[src/rtl/i2cmb_seq_pkg.sv]
// rtl/i2cmb_seq_pkg.sv - shared types, register map and command encodings for the IICMB sequencer
package i2cmb_seq_pkg;

    typedef enum logic [1:0] {
        CSR  = 2'd0,
        DPR  = 2'd1,
        CMDR = 2'd2,
        FSMR = 2'd3
    } iicmb_reg_t;

    typedef enum logic [2:0] {
        WRITE    = 3'b001,
        READ_ACK = 3'b010,
        READ_NAK = 3'b011,
        START    = 3'b100,
        STOP     = 3'b101,
        SET_BUS  = 3'b110
    } iicmb_cmd_t;

    localparam int CMDR_DON = 7;
    localparam int CMDR_NAK = 6;
    localparam int CMDR_AL  = 5;
    localparam int CMDR_ERR = 4;

    // core enable plus interrupt enable
    localparam logic [7:0] CSR_ENABLE = 8'hC0;

    typedef enum logic [2:0] {
        ST_INIT,
        ST_IDLE,
        ST_DPR_WR,
        ST_CMD_WR,
        ST_IRQ_WAIT,
        ST_CMD_RD,
        ST_DPR_RD,
        ST_RESP
    } seq_state_t;

    typedef enum logic [2:0] {
        STEP_SETBUS,
        STEP_START,
        STEP_ADDR,
        STEP_DATA,
        STEP_RDNAK,
        STEP_STOP
    } seq_step_t;

    typedef enum logic {
        WB_IDLE,
        WB_BUSY
    } wb_state_t;

    function automatic iicmb_cmd_t step_cmd(input seq_step_t s);
        case (s)
            STEP_SETBUS: return SET_BUS;
            STEP_START:  return START;
            STEP_ADDR:   return WRITE;
            STEP_DATA:   return WRITE;
            STEP_RDNAK:  return READ_NAK;
            default:     return STOP;
        endcase
    endfunction

    // successor of a step that completed with DON (read/write fork after ADDR)
    function automatic seq_step_t step_next(input seq_step_t s, input logic rw);
        case (s)
            STEP_SETBUS: return STEP_START;
            STEP_START:  return STEP_ADDR;
            STEP_ADDR:   return rw ? STEP_RDNAK : STEP_DATA;
            default:     return STEP_STOP;
        endcase
    endfunction

    // steps that load DPR before their CMDR write
    function automatic logic step_has_dpr(input seq_step_t s);
        return (s == STEP_SETBUS) || (s == STEP_ADDR) || (s == STEP_DATA);
    endfunction

endpackage

[src/rtl/wb_single_master.sv]
// rtl/wb_single_master.sv - single-access Wishbone master, one transfer per start
module wb_single_master
    import i2cmb_seq_pkg::*;
#(
    parameter int ADDR_WIDTH = 2,
    parameter int DATA_WIDTH = 8
) (
    input  logic                  clk_i,
    input  logic                  rst_ni,
    input  logic                  start,
    input  logic                  we,
    input  logic [ADDR_WIDTH-1:0] adr,
    input  logic [DATA_WIDTH-1:0] wdata,
    output logic                  done,
    output logic [DATA_WIDTH-1:0] rdata,
    output logic                  cyc_o,
    output logic                  stb_o,
    output logic                  we_o,
    output logic [ADDR_WIDTH-1:0] adr_o,
    output logic [DATA_WIDTH-1:0] dat_o,
    input  logic [DATA_WIDTH-1:0] dat_i,
    input  logic                  ack_i
);

    wb_state_t             state, state_next;
    logic                  we_q;
    logic [ADDR_WIDTH-1:0] adr_q;
    logic [DATA_WIDTH-1:0] wdata_q;
    logic [DATA_WIDTH-1:0] rdata_q;

    // state register; async reset drops cyc/stb immediately
    always_ff @(posedge clk_i or negedge rst_ni) begin
        if (!rst_ni) state <= WB_IDLE;
        else         state <= state_next;
    end

    // start is only honoured when idle, so a gap cycle always follows an ack
    always_comb begin
        state_next = state;
        case (state)
            WB_IDLE: if (start) state_next = WB_BUSY;
            WB_BUSY: if (ack_i) state_next = WB_IDLE;
            default: state_next = WB_IDLE;
        endcase
    end

    // bus controls follow the state; read data is forwarded in the ack cycle
    always_comb begin
        cyc_o = (state == WB_BUSY);
        stb_o = (state == WB_BUSY);
        we_o  = we_q;
        adr_o = adr_q;
        dat_o = wdata_q;
        done  = (state == WB_BUSY) && ack_i;
        rdata = done ? dat_i : rdata_q;
    end

    // hold the access attributes for the whole access, clear them after the ack
    always_ff @(posedge clk_i or negedge rst_ni) begin
        if (!rst_ni) begin
            we_q    <= 1'b0;
            adr_q   <= '0;
            wdata_q <= '0;
            rdata_q <= '0;
        end else if (state == WB_IDLE && start) begin
            we_q    <= we;
            adr_q   <= adr;
            wdata_q <= wdata;
        end else if (done) begin
            we_q    <= 1'b0;
            adr_q   <= '0;
            wdata_q <= '0;
            rdata_q <= dat_i;
        end
    end

endmodule

[src/rtl/i2cmb_wb_sequencer.sv]
// rtl/i2cmb_wb_sequencer.sv - runs one-byte I2C transfers as IICMB register sequences over Wishbone
module i2cmb_wb_sequencer
    import i2cmb_seq_pkg::*;
#(
    parameter int WB_ADDR_WIDTH  = 2,
    parameter int WB_DATA_WIDTH  = 8,
    parameter int I2C_ADDR_WIDTH = 7,
    parameter int BUS_ID_WIDTH   = 4,
    parameter int TIMEOUT_CYC    = 1_000_000
) (
    input  logic                      clk_i,
    input  logic                      rst_ni,
    input  logic                      req_valid_i,
    output logic                      req_ready_o,
    input  logic                      req_rw_i,
    input  logic [BUS_ID_WIDTH-1:0]   req_bus_i,
    input  logic [I2C_ADDR_WIDTH-1:0] req_addr_i,
    input  logic [7:0]                req_wdata_i,
    output logic                      rsp_valid_o,
    output logic [7:0]                rsp_rdata_o,
    output logic                      rsp_nak_o,
    output logic                      rsp_err_o,
    output logic                      cyc_o,
    output logic                      stb_o,
    output logic                      we_o,
    output logic [WB_ADDR_WIDTH-1:0]  adr_o,
    output logic [WB_DATA_WIDTH-1:0]  dat_o,
    input  logic [WB_DATA_WIDTH-1:0]  dat_i,
    input  logic                      ack_i,
    input  logic                      irq_i
);

    localparam int TW = $clog2(TIMEOUT_CYC + 1);
    localparam logic [TW-1:0] T_LAST = TW'(TIMEOUT_CYC - 1);
    localparam logic [TW-1:0] T_MAX  = TW'(TIMEOUT_CYC);

    seq_state_t                state, state_next;
    seq_step_t                 step, step_d;
    logic                      set_err, set_nak, nak_hit;
    logic                      rw_q, err_q, nak_q;
    logic [BUS_ID_WIDTH-1:0]   bus_q;
    logic [I2C_ADDR_WIDTH-1:0] addr_q;
    logic [7:0]                wdata_q, rdata_q;
    logic [TW-1:0]             timer;
    logic [WB_DATA_WIDTH-1:0]  dpr_val;

    logic                      wb_start, wb_we, wb_done;
    iicmb_reg_t                wb_adr;
    logic [WB_DATA_WIDTH-1:0]  wb_wdata, wb_rdata;

    wb_single_master #(
        .ADDR_WIDTH (WB_ADDR_WIDTH),
        .DATA_WIDTH (WB_DATA_WIDTH)
    ) u_wb (
        .clk_i  (clk_i),
        .rst_ni (rst_ni),
        .start  (wb_start),
        .we     (wb_we),
        .adr    (WB_ADDR_WIDTH'(wb_adr)),
        .wdata  (wb_wdata),
        .done   (wb_done),
        .rdata  (wb_rdata),
        .cyc_o  (cyc_o),
        .stb_o  (stb_o),
        .we_o   (we_o),
        .adr_o  (adr_o),
        .dat_o  (dat_o),
        .dat_i  (dat_i),
        .ack_i  (ack_i)
    );

    // a NAK only matters on bytes we put on the bus ourselves
    assign nak_hit = wb_rdata[CMDR_NAK] && (step == STEP_ADDR || step == STEP_DATA);

    // state register
    always_ff @(posedge clk_i or negedge rst_ni) begin
        if (!rst_ni) state <= ST_INIT;
        else         state <= state_next;
    end

    // sequencing and CMDR status decisions (AL > ERR > NAK > DON)
    always_comb begin
        state_next = state;
        step_d     = step;
        set_err    = 1'b0;
        set_nak    = 1'b0;
        case (state)
            ST_INIT:   if (wb_done) state_next = ST_IDLE;
            ST_IDLE:   if (req_valid_i) begin
                state_next = ST_DPR_WR;
                step_d     = STEP_SETBUS;
            end
            ST_DPR_WR: if (wb_done) state_next = ST_CMD_WR;
            ST_CMD_WR: if (wb_done) state_next = ST_IRQ_WAIT;
            ST_IRQ_WAIT: begin
                if (irq_i) begin
                    state_next = ST_CMD_RD;
                end else if (timer == T_LAST) begin
                    state_next = ST_RESP;
                    set_err    = 1'b1;
                end
            end
            ST_CMD_RD: if (wb_done) begin
                if (wb_rdata[CMDR_AL]) begin
                    // core already released the bus, a STOP would be meaningless
                    set_err    = 1'b1;
                    state_next = ST_RESP;
                end else if (wb_rdata[CMDR_ERR] || (!nak_hit && !wb_rdata[CMDR_DON])) begin
                    set_err    = 1'b1;
                    state_next = (step == STEP_STOP) ? ST_RESP : ST_CMD_WR;
                    step_d     = STEP_STOP;
                end else if (nak_hit) begin
                    set_nak    = 1'b1;
                    step_d     = STEP_STOP;
                    state_next = ST_CMD_WR;
                end else if (step == STEP_RDNAK) begin
                    state_next = ST_DPR_RD;
                end else if (step == STEP_STOP) begin
                    state_next = ST_RESP;
                end else begin
                    step_d     = step_next(step, rw_q);
                    state_next = step_has_dpr(step_d) ? ST_DPR_WR : ST_CMD_WR;
                end
            end
            ST_DPR_RD: if (wb_done) begin
                step_d     = STEP_STOP;
                state_next = ST_CMD_WR;
            end
            ST_RESP:   state_next = ST_IDLE;
            default:   state_next = ST_INIT;
        endcase
    end

    // DPR payload for the current step
    always_comb begin
        case (step)
            STEP_SETBUS: dpr_val = WB_DATA_WIDTH'(bus_q);
            STEP_ADDR:   dpr_val = WB_DATA_WIDTH'({addr_q, rw_q});
            default:     dpr_val = WB_DATA_WIDTH'(wdata_q);
        endcase
    end

    // Wishbone access requests and handshake/response outputs per state
    always_comb begin
        wb_start    = 1'b0;
        wb_we       = 1'b0;
        wb_adr      = CSR;
        wb_wdata    = '0;
        case (state)
            ST_INIT:   begin wb_start = 1'b1; wb_we = 1'b1; wb_adr = CSR;  wb_wdata = WB_DATA_WIDTH'(CSR_ENABLE); end
            ST_DPR_WR: begin wb_start = 1'b1; wb_we = 1'b1; wb_adr = DPR;  wb_wdata = dpr_val; end
            ST_CMD_WR: begin wb_start = 1'b1; wb_we = 1'b1; wb_adr = CMDR; wb_wdata = WB_DATA_WIDTH'(step_cmd(step)); end
            ST_CMD_RD: begin wb_start = 1'b1; wb_adr = CMDR; end
            ST_DPR_RD: begin wb_start = 1'b1; wb_adr = DPR; end
            default:   ;
        endcase
        req_ready_o = (state == ST_IDLE);
        rsp_valid_o = (state == ST_RESP);
        rsp_rdata_o = (rsp_valid_o && !err_q && !nak_q) ? rdata_q : 8'h00;
        rsp_nak_o   = rsp_valid_o && nak_q;
        rsp_err_o   = rsp_valid_o && err_q;
    end

    // request latch, status flags, read byte and irq timeout counter
    always_ff @(posedge clk_i or negedge rst_ni) begin
        if (!rst_ni) begin
            step    <= STEP_SETBUS;
            rw_q    <= 1'b0;
            bus_q   <= '0;
            addr_q  <= '0;
            wdata_q <= '0;
            rdata_q <= '0;
            err_q   <= 1'b0;
            nak_q   <= 1'b0;
            timer   <= '0;
        end else begin
            step <= step_d;
            if (state == ST_IDLE && req_valid_i) begin
                rw_q    <= req_rw_i;
                bus_q   <= req_bus_i;
                addr_q  <= req_addr_i;
                wdata_q <= req_wdata_i;
                rdata_q <= '0;
                err_q   <= 1'b0;
                nak_q   <= 1'b0;
            end else begin
                if (set_err) err_q <= 1'b1;
                if (set_nak) nak_q <= 1'b1;
                if (state == ST_DPR_RD && wb_done) rdata_q <= wb_rdata[7:0];
            end
            if (state == ST_CMD_WR)
                timer <= '0;
            else if (state == ST_IRQ_WAIT && !irq_i && timer != T_MAX)
                timer <= timer + TW'(1);
        end
    end

endmodule
[config.mk]
export PLATFORM = asap7
export DESIGN_NAME = i2cmb_wb_sequencer
export DESIGN_NICKNAME = d
export VERILOG_FILES = /design/src/rtl/i2cmb_seq_pkg.sv /design/src/rtl/wb_single_master.sv /design/src/rtl/i2cmb_wb_sequencer.sv
export SDC_FILE = /design/constraint.sdc
export NUM_CORES = 1
export LEC_CHECK = 0
export BUFFER_PORTS_ARGS = -buffer_cell BUFx2_ASAP7_75t_R
export CAP_MARGIN = 25
export CORE_MARGIN = 1
export CORE_UTILIZATION = 60
export CORNER = WC
export CTS_CLUSTER_DIAMETER = 8
export CTS_CLUSTER_SIZE = 14
export DETAILED_ROUTE_END_ITERATION = 10
export PLACE_DENSITY = 0.83
export REMOVE_ABC_BUFFERS = 1
export SKIP_LAST_GASP = 1
export SLEW_MARGIN = 20
export SYNTH_ARGS = -nofsm -noshare
export SYNTH_HDL_FRONTEND = slang
export SYNTH_SLANG_ARGS = --single-unit
[constraint.sdc]
# times in ps, capacitances in fF
create_clock -name clk_i -period 830 [get_ports clk_i]
set_input_delay 124.5 -clock clk_i [delete_from_list [all_inputs] [get_ports clk_i]]
set_output_delay 124.5 -clock clk_i [all_outputs]
set_load 1 [all_outputs]
==> load_flow_metrics.sql, run 1 <==
INSERT INTO impl_metrics (metric_group, metric, value, unit) VALUES
('die', 'die_area', '144', 'µm²'),
('synth', 'synth.ff_latch_count', '72', ''),
('die', 'rows', '36', ''),
('synth', 'yosys_most_used_dff', 'DFFASRHQNx1_ASAP7_75t_R', ''),
('synth', 'synth_simple_gate_area_share', '24.8', '%'),
('pwr', 'intPower', '0.000214', 'W'),
('grt', 'pin_count_of_the_biggest_net_entering_global_routing', '49', ''),
('routing', 'detailroute.via_count', '4391', ''),
('pwr', 'power.sequential.fraction', '37.8', '%'),
('synth', 'yosys_warnings', '1', ''),
('clock_tree', 'clockBufferDepth', '2', ''),
('pwr', 'power_frac_comb', '47.8', '%'),
('worst_setup_path', 'worstSetupPathType', 'reg2out', ''),
('pwr', 'power_density', '5250', 'nW/µm²'),
('synth', 'synthDistinctLibCells', '35', ''),
('sta', 'timing.max_slew.rel_slack', '30.6', '%'),
('finish', 'num-fill-cells', '510', ''),
('die', 'die_w', '12.0', 'µm'),
('clock_tree', 'clk_transition_reported_paths', '61', 'ps'),
('synth', 'async_reset_ff_share', '100', '%'),
('clock_tree', 'cts_num_sinks', '72', ''),
('clock_tree', 'post-cts-setup-buffer-count', '0', ''),
('placed_design', 'buffer_ports.inserted', '57', ''),
('finish', 'post_route_cells_drive_above_1_share', '27.0', '%'),
('finish', 'antenna-diode-count', '0', ''),
('sta', 'slew_viol_final', '0', ''),
('worst_setup_path', 'data_arrival_time_of_the_critical_path', '523', 'ps'),
('sta', 'grt_setup_unrepaired', 'no', ''),
('routing', 'm2_length', '403', 'µm'),
('synth', 'seq_area_frac_synth', '45.7', '%'),
('placed_design', 'hpwl', '822', 'µm'),
('sta', 'fin_crit', '647', 'ps'),
('synth', 'synth_fa_ha_area_share', '0', '%'),
('die', 'design.portCount', '58', ''),
('synth', 'synthesis.instances', '423', ''),
('outcome', 'run_status', 'complete, no violations', ''),
('die', 'floorplan.initialDensity', '61.9', '%'),
('routing', 'drt_first_iter_violations', '110', ''),
('die', 'coreArea', '96.6', 'µm²'),
('pwr', 'total_leakage_power', '635', 'nW'),
('clock_tree', 'cts_max_level', '3', ''),
('pwr', 'clkPwrFrac', '14.4', '%'),
('grt', 'gr-total-overflow', '0', ''),
('sta', 'timing.setup.tns', '0', 'ps'),
('clock_tree', 'insertion_delay', '100', 'ps'),
('synth', 'ranking_of_synthesized_cells_by_area', 'DFFASRHQNx1_ASAP7_75t_R (46%), NOR2x1_ASAP7_75t_R (5.4%), AO21x1_ASAP7_75t_R (4.8%), BUFx2_ASAP7_75t_R (3.7%), AO32x1_ASAP7_75t_R (3.5%)', ''),
('routing', 'm4RoutedLength', '144', 'µm'),
('synth', 'synth-compound-area-share', '19.4', '%'),
('worst_setup_path', 'category_of_the_worst_setup_path_launch_point', 'flip-flop', ''),
('routing', 'drt-wirelength-per-cell', '1.85', 'µm'),
('sta', 'tightest_slew', '222', 'ps'),
('grt', 'first_global_vias', '4050', ''),
('routing', 'final_antenna_net_count', '0', ''),
('pwr', 'power.switching', '0.000147', 'W'),
('min_path', 'hp-class', 'in2reg', ''),
('synth', 'synthXorXnorAreaFrac', '2.73', '%'),
('grt', 'grt_total_usage', '9.78', '%'),
('synth', 'top_area_cell_type_share_of_the_netlist_area', '45.7', '%'),
('finish', 'areaGrowthSynthToFinish', '15.2', '%'),
('synth', 'post_synth_most_frequent_cells', 'DFFASRHQNx1_ASAP7_75t_R (72), INVx1_ASAP7_75t_R (43), NOR2x1_ASAP7_75t_R (37), AO21x1_ASAP7_75t_R (33), BUFx2_ASAP7_75t_R (30)', ''),
('synth', 'post_synth_instance_area', '59.8', 'µm²'),
('finish', 'final-seq-area', '27.3', 'µm²'),
('job', 'timing.max_cap.violations', '0', ''),
('sta', 'hold_viol_final', '0', ''),
('sta', 'setup_violations', '0', ''),
('placed_design', 'globalplace.congestion', '0.571', ''),
('synth', 'synth_comb_area_leader', 'simple AND/OR/NAND/NOR gates', ''),
('sta', 'clock_skew', '12.2', 'ps'),
('synth', 'yosys.area.top_type', 'DFFASRHQNx1_ASAP7_75t_R', ''),
('routing', 'first_pass_iters', '4', ''),
('clock_tree', 'post_cts_resize_count', '0', '');
cells in the final DEF, fill, tap and decap left out, types with 15 or more instances in the layout:
cell type / n
NOR2x1_ASAP7_75t_R: 37
AO21x1_ASAP7_75t_R: 33
DFFASRHQNx1_ASAP7_75t_R: 72
AO32x1_ASAP7_75t_R: 18
OR3x1_ASAP7_75t_R: 22
AND2x2_ASAP7_75t_R: 21
TIEHIx1_ASAP7_75t_R: 72
NAND2x1_ASAP7_75t_R: 18
BUFx2_ASAP7_75t_R: 69
INVx1_ASAP7_75t_R: 43
OA21x2_ASAP7_75t_R: 15
AND3x1_ASAP7_75t_R: 18
metal layers:
layer	part of all wire, %	track usage, %
M6	0	0
M5	2.1	2.41
M7	0	0
M4	13	2.88
M3	49	19.4
M2	36	23.3
stage by stage:
stage	total power [W]	cell area, µm²	util (%)	cells	setup WS, ps
final	0.000362	68.8	71.3	610	183
after global routing	0.000375	68.8	71.3	610	161
after CTS	0.000360	68.8	71.3	610	183
after detailed placement	0.000309	67.0	69.4	594	211
after global placement	0.000306	67.0	69.4	594	226
after floorplan	0.000274	60.4	-	461	276
power by group through the flow:
stage          Clock [W]  Combinational [W]  Sequential (W)
3_3_place_gp           0           0.000168        0.000138
4_1_cts        0.0000523           0.000172        0.000136
3_5_place_dp           0           0.000171        0.000138
2_1_floorplan          0           0.000137        0.000137
6_report       0.0000519           0.000173        0.000137
5_1_grt        0.0000548           0.000182        0.000139
critical path, stage by stage, from the launching register on:
cell                     delay [ps]
DFFASRHQNx1_ASAP7_75t_R         169
OR3x1_ASAP7_75t_R                72
INVx1_ASAP7_75t_R                29
NAND3x1_ASAP7_75t_R              80
NOR2x1_ASAP7_75t_R               35
BUFx2_ASAP7_75t_R                37
cell type report:
class / count / area share [%]
Clock buffer: 12 / 1.80
Clock inverter: 4 / 0.869
Inverter: 44 / 2.82
Multi-Input combinational cell: 273 / 40.7
Sequential cell: 72 / 39.7
Tap cell: 72 / 3.05
Tie cell: 72 / 4.58
Timing Repair Buffer: 61 / 6.48
flip-flops by register name (all words and copies together) (netlist names):
signal / flops
rw_q: 1
wdata_q: 8
addr_q: 7
err_q: 1
step: 3
u_wb.we_o: 1
u_wb.adr_o: 2
u_wb.rdata_q: 4
state: 3
u_wb.dat_o: 8
timer: 20
nak_q: 1
bus_q: 4
rdata_q: 8
u_wb.cyc_o: 1
path summary, 6_finish.rpt:
| kind | startpoint | endpoint | slack, ps | cells past startpoint |
|---|---|---|---|---|
| worst max register to register | state[2] | addr_q[0] | 188 | 6 |
| worst max-delay path | state[2] | rsp_rdata_o[1] | 183 | 5 |
| min in group asynchronous | rst_ni | bus_q[3] | 50 | 1 |
| worst min-delay path | req_addr_i[1] | addr_q[1] | 44 | 2 |
| max in group asynchronous | rst_ni | u_wb.adr_o[0] | 580 | 2 |
| worst min register to register | nak_q | nak_q | 96 | 1 |
cell families (layout without fill, tap and decap cells):
kind of cell              Yosys count  in the layout
xor gates and xnor gates           10             10
other                               1             72
buffers and inverters              77            121
and+or+nand+nor                   158            158
AOI/OAI and AO/OA                 105            105
DFF                                72             72
Note: power is estimated with default switching activity, not from simulation.
==> run 2: changes to the inputs <==
- ABC_AREA: unset -> 1
- clock period: 830 -> 649 ps (I/O delays scaled with it)
==> load_flow_metrics.sql, run 2 <==
INSERT INTO impl_metrics (metric_group, metric, value, unit) VALUES
('outcome', 'run_status', 'complete, no violations', ''),
('synth', 'synthDistinctLibCells', '32', ''),
('finish', 'layout.cells.non_filler', '731', ''),
('clock_tree', 'clk_transition_reported_paths', '37', 'ps'),
('routing', 'drt-wirelength-per-cell', '1.70', 'µm'),
('sta', 'tightest_slew', '197', 'ps'),
('finish', 'areaGrowthSynthToFinish', '14.7', '%'),
('placed_design', 'hpwl', '954', 'µm'),
('finish', 'final_util', '70.9', '%'),
('sta', 'final_setup_margin', '57.0', 'ps'),
('synth', 'synth_comb_area_leader', 'simple AND/OR/NAND/NOR gates', ''),
('routing', 'm4RoutedLength', '112', 'µm'),
('synth', 'yosys.cell_count.top_type', 'DFFASRHQNx1_ASAP7_75t_R', ''),
('synth', 'ranking_of_synthesized_cells_by_area', 'DFFASRHQNx1_ASAP7_75t_R (41%), NOR2x1_ASAP7_75t_R (8.6%), NAND2x1_ASAP7_75t_R (6.3%), OAI21x1_ASAP7_75t_R (6.2%), AO21x1_ASAP7_75t_R (5.3%)', ''),
('worst_setup_path', 'worstPathCellList', 'INVx1, NAND2x1, OR4x1, NOR2x1, BUFx2', ''),
('routing', 'm2_length', '466', 'µm'),
('clock_tree', 'clockBufferDepth', '2', ''),
('synth', 'yosys.area.top_type', 'DFFASRHQNx1_ASAP7_75t_R', ''),
('routing', 'routed_wl', '1250', 'µm'),
('finish', 'antenna-diode-count', '0', ''),
('worst_setup_path', 'data_arrival_time_of_the_critical_path', '495', 'ps'),
('finish', 'mostFrequentLayoutCells', 'DFFASRHQNx1_ASAP7_75t_R (76), TIEHIx1_ASAP7_75t_R (76), INVx1_ASAP7_75t_R (73)', ''),
('clock_tree', 'cts.root.buffer_cell', 'BUFx4_ASAP7_75t_R', ''),
('synth', 'post_synth_instance_area', '69.9', 'µm²'),
('sta', 'grt_setup_unrepaired', 'no', ''),
('finish', 'final-seq-area', '28.8', 'µm²'),
('clock_tree', 'post_cts_resize_count', '0', ''),
('routing', 'detail_route.vias_per_cell', '6.55', ''),
('synth', 'synth.ff_latch_count', '76', ''),
('die', 'die_w', '12.8', 'µm'),
('finish', 'post_route_cells_drive_above_1_share', '21.1', '%'),
('sta', 'fin_crit', '592', 'ps'),
('finish', 'area_of_combinational_cells_with_multiple_inputs', '34.8', 'µm²'),
('synth', 'yosys_warnings', '1', ''),
('grt', 'grt_first_pass_wirelength', '2090', 'µm'),
('placed_design', 'globalplace.congestion', '0.580', ''),
('sta', 'timing.setup.tns', '0', 'ps'),
('die', 'floorplan.initialDensity', '61.8', '%'),
('die', 'floorplan.die.height', '12.8', 'µm'),
('grt', 'pin_count_of_the_biggest_net_entering_global_routing', '53', ''),
('synth', 'synth_simple_gate_area_share', '27.9', '%'),
('clock_tree', 'tritoncts', 'built', ''),
('grt', 'grt_total_usage', '9.65', '%'),
('routing', 'final_antenna_net_count', '0', ''),
('synth', 'post_synth_most_frequent_cells', 'DFFASRHQNx1_ASAP7_75t_R (76), INVx1_ASAP7_75t_R (74), NOR2x1_ASAP7_75t_R (69), NAND2x1_ASAP7_75t_R (50), AO21x1_ASAP7_75t_R (42)', ''),
('job', 'timing.max_cap.violations', '0', ''),
('clock_tree', 'hold_fix_buffers_at_cts', '0', ''),
('synth', 'top_area_cell_type_share_of_the_netlist_area', '41.2', '%'),
('die', 'die_area', '164', 'µm²'),
('sta', 'slew_viol_final', '0', ''),
('clock_tree', 'cts_max_level', '3', ''),
('synth', 'seq_area_frac_synth', '41.2', '%'),
('sta', 'max_clock_freq', '1690', 'MHz'),
('pwr', 'vdd.ir_drop.worst', '3270', 'µV'),
('die', 'coreArea', '113', 'µm²'),
('die', 'rows', '39', ''),
('sta', 'hold_viol_final', '0', ''),
('grt', 'gr-total-overflow', '0', ''),
('sta', 'setup_violations', '0', ''),
('routing', 'drcViolationCount', '0', ''),
('synth', 'yosys_most_used_dff', 'DFFASRHQNx1_ASAP7_75t_R', ''),
('sta', 'period_utilization', '91.2', '%'),
('clock_tree', 'cts_num_sinks', '76', ''),
('routing', 'detailroute.via_count', '4790', ''),
('placed_design', 'post-place-cells', '712', ''),
('routing', 'route.m3.wl', '626', 'µm'),
('grt', 'first_global_vias', '4608', ''),
('placed_design', 'buffer_ports.inserted', '57', ''),
('worst_setup_path', 'end_kind', 'output port', ''),
('finish', 'largest_register', 'timer', ''),
('clock_tree', 'insertion_delay', '94', 'ps'),
('synth', 'synthXorXnorAreaFrac', '1.38', '%'),
('sta', 'timing.max_slew.rel_slack', '38.4', '%'),
('finish', 'num-fill-cells', '637', ''),
('routing', 'drt_first_iter_violations', '127', ''),
('clock_tree', 'cts_inserted_buffers', '9', ''),
('worst_setup_path', 'timing.critical_path.fanout_max', '8', ''),
('synth', 'synth_fa_ha_area_share', '0', '%'),
('sta', 'clock_skew', '7.98', 'ps'),
('synth', 'async_reset_ff_share', '100', '%'),
('pwr', 'total_leakage_power', '769', 'nW'),
('min_path', 'hp-class', 'in2async', ''),
('worst_setup_path', 'worstSetupPathType', 'reg2out', ''),
('worst_setup_path', 'category_of_the_worst_setup_path_launch_point', 'flip-flop', ''),
('synth', 'synthesis.instances', '524', ''),
('synth', 'synth-compound-area-share', '20.4', '%'),
('finish', 'final_net_count', '681', ''),
('placed_design', 'pre_cts_ws', '151', 'ps'),
('worst_setup_path', 'slowest_library_cell_on_the_worst_path', 'DFFASRHQNx1_ASAP7_75t_R', ''),
('synth', 'post_synth.cell_area_avg', '0.133', 'µm²'),
('worst_setup_path', 'slowest_delay', '137', 'ps'),
('finish', 'largest_register_ffs', '20', ''),
('pwr', 'power_density', '6410', 'nW/µm²'),
('routing', 'first_pass_iters', '4', ''),
('worst_setup_path', 'crit_required', '552', 'ps'),
('clock_tree', 'post-cts-setup-buffer-count', '0', ''),
('die', 'design.portCount', '58', '');
==> run 2: critical path: cells and delay by family (launching register included) <==
family	cells	cell delay, ps
AND/OR/NAND/NOR	3	172
flip-flops	1	137
buffers and inverters	2	92
==> run 2: stage by stage <==
stage               cell area, µm²  hold WS [ps]  total power (W)
finish                        80.2          20.5         0.000514
global route                  80.2          15.6         0.000535
CTS                           79.6          26.5         0.000514
detailed placement            78.0          84.4         0.000447
global placement              78.0          83.3         0.000443
floorplan                     70.7          69.1         0.000401
==> run 2: final cells by class <==
cell class	instances	area share, %
multi-input combinational	334	43.3
tap	78	2.84
tie	76	4.15
clock inverter	3	0.309
clock buffer	13	1.67
sequential	76	35.9
timing repair buffer	69	6.95
inverter	82	4.82
==> run 2: power by group <==
group | internal, W | switching (W)
clock | 0.0000298 | 0.0000377
sequential | 0.000145 | 0.0000358
combinational | 0.000104 | 0.000160
==> run 2: logic make-up after synthesis <==
group	count (synthesis)
and+or+nand+nor	196
buffers and inverters	113
DFF	76
xor gates and xnor gates	6
other	1
AOI/OAI and AO/OA	132
==> run 2: path summary, 6_finish.rpt <==
check | from | to | slack, ps | cells after the start
max in group asynchronous | rst_ni | rdata_q[0] | 457 | 4
hold / removal | rst_ni | wdata_q[5] | 21 | 2
setup / recovery | state[1] | rsp_rdata_o[5] | 57 | 5
hold reg to reg | u_wb.adr_o[1] | u_wb.adr_o[1] | 83 | 1
min in group clk_i | req_wdata_i[5] | wdata_q[5] | 29 | 2
setup reg to reg | state[2] | state[1] | 150 | 10
==> run 2: metal layers <==
layer  up-vias  global-route usage [%]  part of all wire, %
M1        1856                       -                    -
M2        2635                    22.5                   37
M3         261                    19.4                   50
M4          38                    2.09                  9.0
M5           0                    3.41                  3.3
M6           0                       0                    0
M7           -                       0                    0
==> run 3: changes to the inputs <==
- clock period: 649 -> 670 ps (I/O delays scaled with it)
==> load_flow_metrics.sql, run 3 (synthesis results as in run 2) <==
INSERT INTO impl_metrics (metric_group, metric, value, unit) VALUES
('outcome', 'run_status', 'complete, no violations', ''),
('sta', 'worst_hold_margin', '31.2', 'ps'),
('sta', 'timing.setup.tns', '0', 'ps'),
('clock_tree', 'tritoncts', 'built', ''),
('clock_tree', 'insertion_delay', '93', 'ps'),
('sta', 'grt_setup_unrepaired', 'no', ''),
('clock_tree', 'post_cts_resize_count', '0', ''),
('grt', 'gr-total-overflow', '0', ''),
('sta', 'timing.max_slew.rel_slack', '29.8', '%'),
('clock_tree', 'post-cts-setup-buffer-count', '0', ''),
('die', 'coreArea', '113', 'µm²'),
('sta', 'setup_violations', '0', ''),
('routing', 'route.m3.wl', '628', 'µm'),
('sta', 'period_utilization', '88.0', '%'),
('clock_tree', 'hold_fix_buffers_at_cts', '0', ''),
('worst_setup_path', 'data_arrival_time_of_the_critical_path', '489', 'ps'),
('placed_design', 'hpwl', '953', 'µm'),
('worst_setup_path', 'path_buf_inv', '2', ''),
('sta', 'fin_crit', '589', 'ps'),
('finish', 'mostFrequentLayoutCells', 'DFFASRHQNx1_ASAP7_75t_R (76), TIEHIx1_ASAP7_75t_R (76), INVx1_ASAP7_75t_R (73)', ''),
('worst_setup_path', 'crit_required', '570', 'ps'),
('worst_setup_path', 'timing.rr.end', 'state[1]', ''),
('worst_setup_path', 'slowest_delay', '134', 'ps'),
('finish', 'post_route_cells_drive_above_1_share', '20.8', '%'),
('finish', 'antenna-diode-count', '0', ''),
('routing', 'drcViolationCount', '0', ''),
('placed_design', 'globalplace.congestion', '0.586', ''),
('finish', 'areaGrowthSynthToFinish', '14.1', '%'),
('min_path', 'hp-class', 'in2reg', ''),
('sta', 'max_clock_freq', '1700', 'MHz'),
('finish', 'largest_register', 'timer', ''),
('routing', 'drt_first_iter_violations', '138', ''),
('die', 'rows', '39', ''),
('sta', 'slew_viol_final', '0', ''),
('worst_setup_path', 'worstSetupPathType', 'reg2out', ''),
('die', 'floorplan.die.height', '12.8', 'µm'),
('finish', 'final_net_count', '678', ''),
('worst_setup_path', 'worstPathCellList', 'INVx1, NAND2x1, OR4x1, NOR2x1, BUFx2', ''),
('clock_tree', 'cts.root.buffer_cell', 'BUFx4_ASAP7_75t_R', ''),
('pwr', 'vdd.ir_drop.worst', '3140', 'µV'),
('clock_tree', 'clk_transition_reported_paths', '39', 'ps'),
('worst_setup_path', 'r2r_setup_slack', '110', 'ps'),
('grt', 'grt_total_usage', '9.67', '%'),
('clock_tree', 'clockBufferDepth', '2', ''),
('min_path', 'holdPathStages', '2', ''),
('routing', 'final_antenna_net_count', '0', ''),
('die', 'design.portCount', '58', ''),
('clock_tree', 'cts_inserted_buffers', '9', ''),
('worst_setup_path', 'category_of_the_worst_setup_path_launch_point', 'flip-flop', ''),
('sta', 'clock_skew', '6.86', 'ps'),
('sta', 'tightest_slew', '225', 'ps'),
('job', 'timing.max_cap.violations', '0', ''),
('routing', 'detail_route.vias_per_cell', '6.63', ''),
('routing', 'detailroute.via_count', '4828', ''),
('worst_setup_path', 'end_kind', 'output port', ''),
('worst_setup_path', 'critPathCapture', 'rsp_rdata_o[3]', ''),
('sta', 'hold_viol_final', '0', ''),
('die', 'die_area', '164', 'µm²'),
('worst_setup_path', 'timing.critical_path.fanout_max', '8', ''),
('worst_setup_path', 'timing.reg2reg.worst_path_depth', '10', ''),
('routing', 'routed_wl', '1240', 'µm'),
('clock_tree', 'cts_max_level', '3', ''),
('worst_setup_path', 'critPathLaunch', 'state[1]', ''),
('grt', 'pin_count_of_the_biggest_net_entering_global_routing', '50', ''),
('clock_tree', 'cts_num_sinks', '76', ''),
('pwr', 'total_leakage_power', '759', 'nW'),
('grt', 'grt_first_pass_wirelength', '2090', 'µm'),
('pwr', 'power_density', '6300', 'nW/µm²'),
('placed_design', 'buffer_ports.inserted', '57', ''),
('worst_setup_path', 'slowest_library_cell_on_the_worst_path', 'DFFASRHQNx1_ASAP7_75t_R', ''),
('die', 'floorplan.initialDensity', '61.8', '%'),
('worst_setup_path', 'critical-path-top-delay-family', 'simple AND/OR/NAND/NOR gates', ''),
('worst_setup_path', 'worstReg2RegStart', 'state[1]', ''),
('routing', 'first_pass_iters', '6', ''),
('finish', 'largest_register_ffs', '20', ''),
('routing', 'drt-wirelength-per-cell', '1.70', 'µm'),
('routing', 'm2_length', '444', 'µm'),
('grt', 'first_global_vias', '4610', ''),
('routing', 'm4RoutedLength', '133', 'µm'),
('worst_setup_path', 'critical_path_cell_count', '5', ''),
('die', 'die_w', '12.8', 'µm');
## run 3: cell types whose count changed in the layout (fill, tap and decap cells not counted)
cell / change
BUFx2_ASAP7_75t_R: -2
BUFx10_ASAP7_75t_R: +1
INVx4_ASAP7_75t_R: +2
INVx5_ASAP7_75t_R: -1
INVx6_ASAP7_75t_R: +1
BUFx12_ASAP7_75t_R: -1
BUFx3_ASAP7_75t_R: -1
BUFx12f_ASAP7_75t_R: -1
INVx3_ASAP7_75t_R: -1
## run 3: how the worst min path moves through the flow
| stage | startpoint | endpoint | slack [ps] |
|---|---|---|---|
| finish | req_addr_i[4] | addr_q[4] | 31 |
| global route | req_wdata_i[6] | wdata_q[6] | 25 |
| CTS | req_wdata_i[4] | wdata_q[4] | 30 |
| detailed placement | nak_q | nak_q | 85 |
| global placement | u_wb.dat_o[1] | u_wb.dat_o[1] | 85 |
| floorplan | rst_ni | addr_q[0] | 72 |
## run 3: metrics by stage
stage / instance area (µm²) / worst slack (ps) / instances / util (%) / power, W
2_1_floorplan: 70.7 / 29.4 / 568 / - / 0.000388
3_3_place_gp: 78.0 / 129 / 712 / 68.9 / 0.000428
3_5_place_dp: 78.0 / 116 / 712 / 68.9 / 0.000433
4_1_cts: 79.8 / 81.4 / 728 / 70.5 / 0.000503
5_1_grt: 79.8 / 61.6 / 728 / 70.5 / 0.000523
6_report: 79.8 / 80.6 / 728 / 70.5 / 0.000502
## run 3: layout make-up
class,count,area (µm²)
Multi-Input combinational cell,334,34.8
Clock inverter,4,0.365
Tap cell,78,2.27
Inverter,82,3.86
Fill cell,585,33.4
Sequential cell,76,28.8
Clock buffer,12,1.40
Timing Repair Buffer,66,4.99
Tie cell,76,3.32
## run 3: metal layers
| layer | vias to the layer above | track usage [%] | share of wire, % |
|---|---|---|---|
| M4 | 36 | 2.28 | 11 |
| M2 | 2626 | 22.8 | 36 |
| M3 | 316 | 19.7 | 51 |
| M6 | 0 | 0 | 0 |
| M7 | - | 0 | 0 |
| M1 | 1850 | - | - |
| M5 | 0 | 2.73 | 2.7 |
## run 3: power by group
group          internal [W]  total (W)  switching (W)
Sequential         0.000141   0.000174      0.0000330
Clock             0.0000324  0.0000702      0.0000378
Combinational      0.000101   0.000258       0.000157
Total              0.000274   0.000502       0.000228
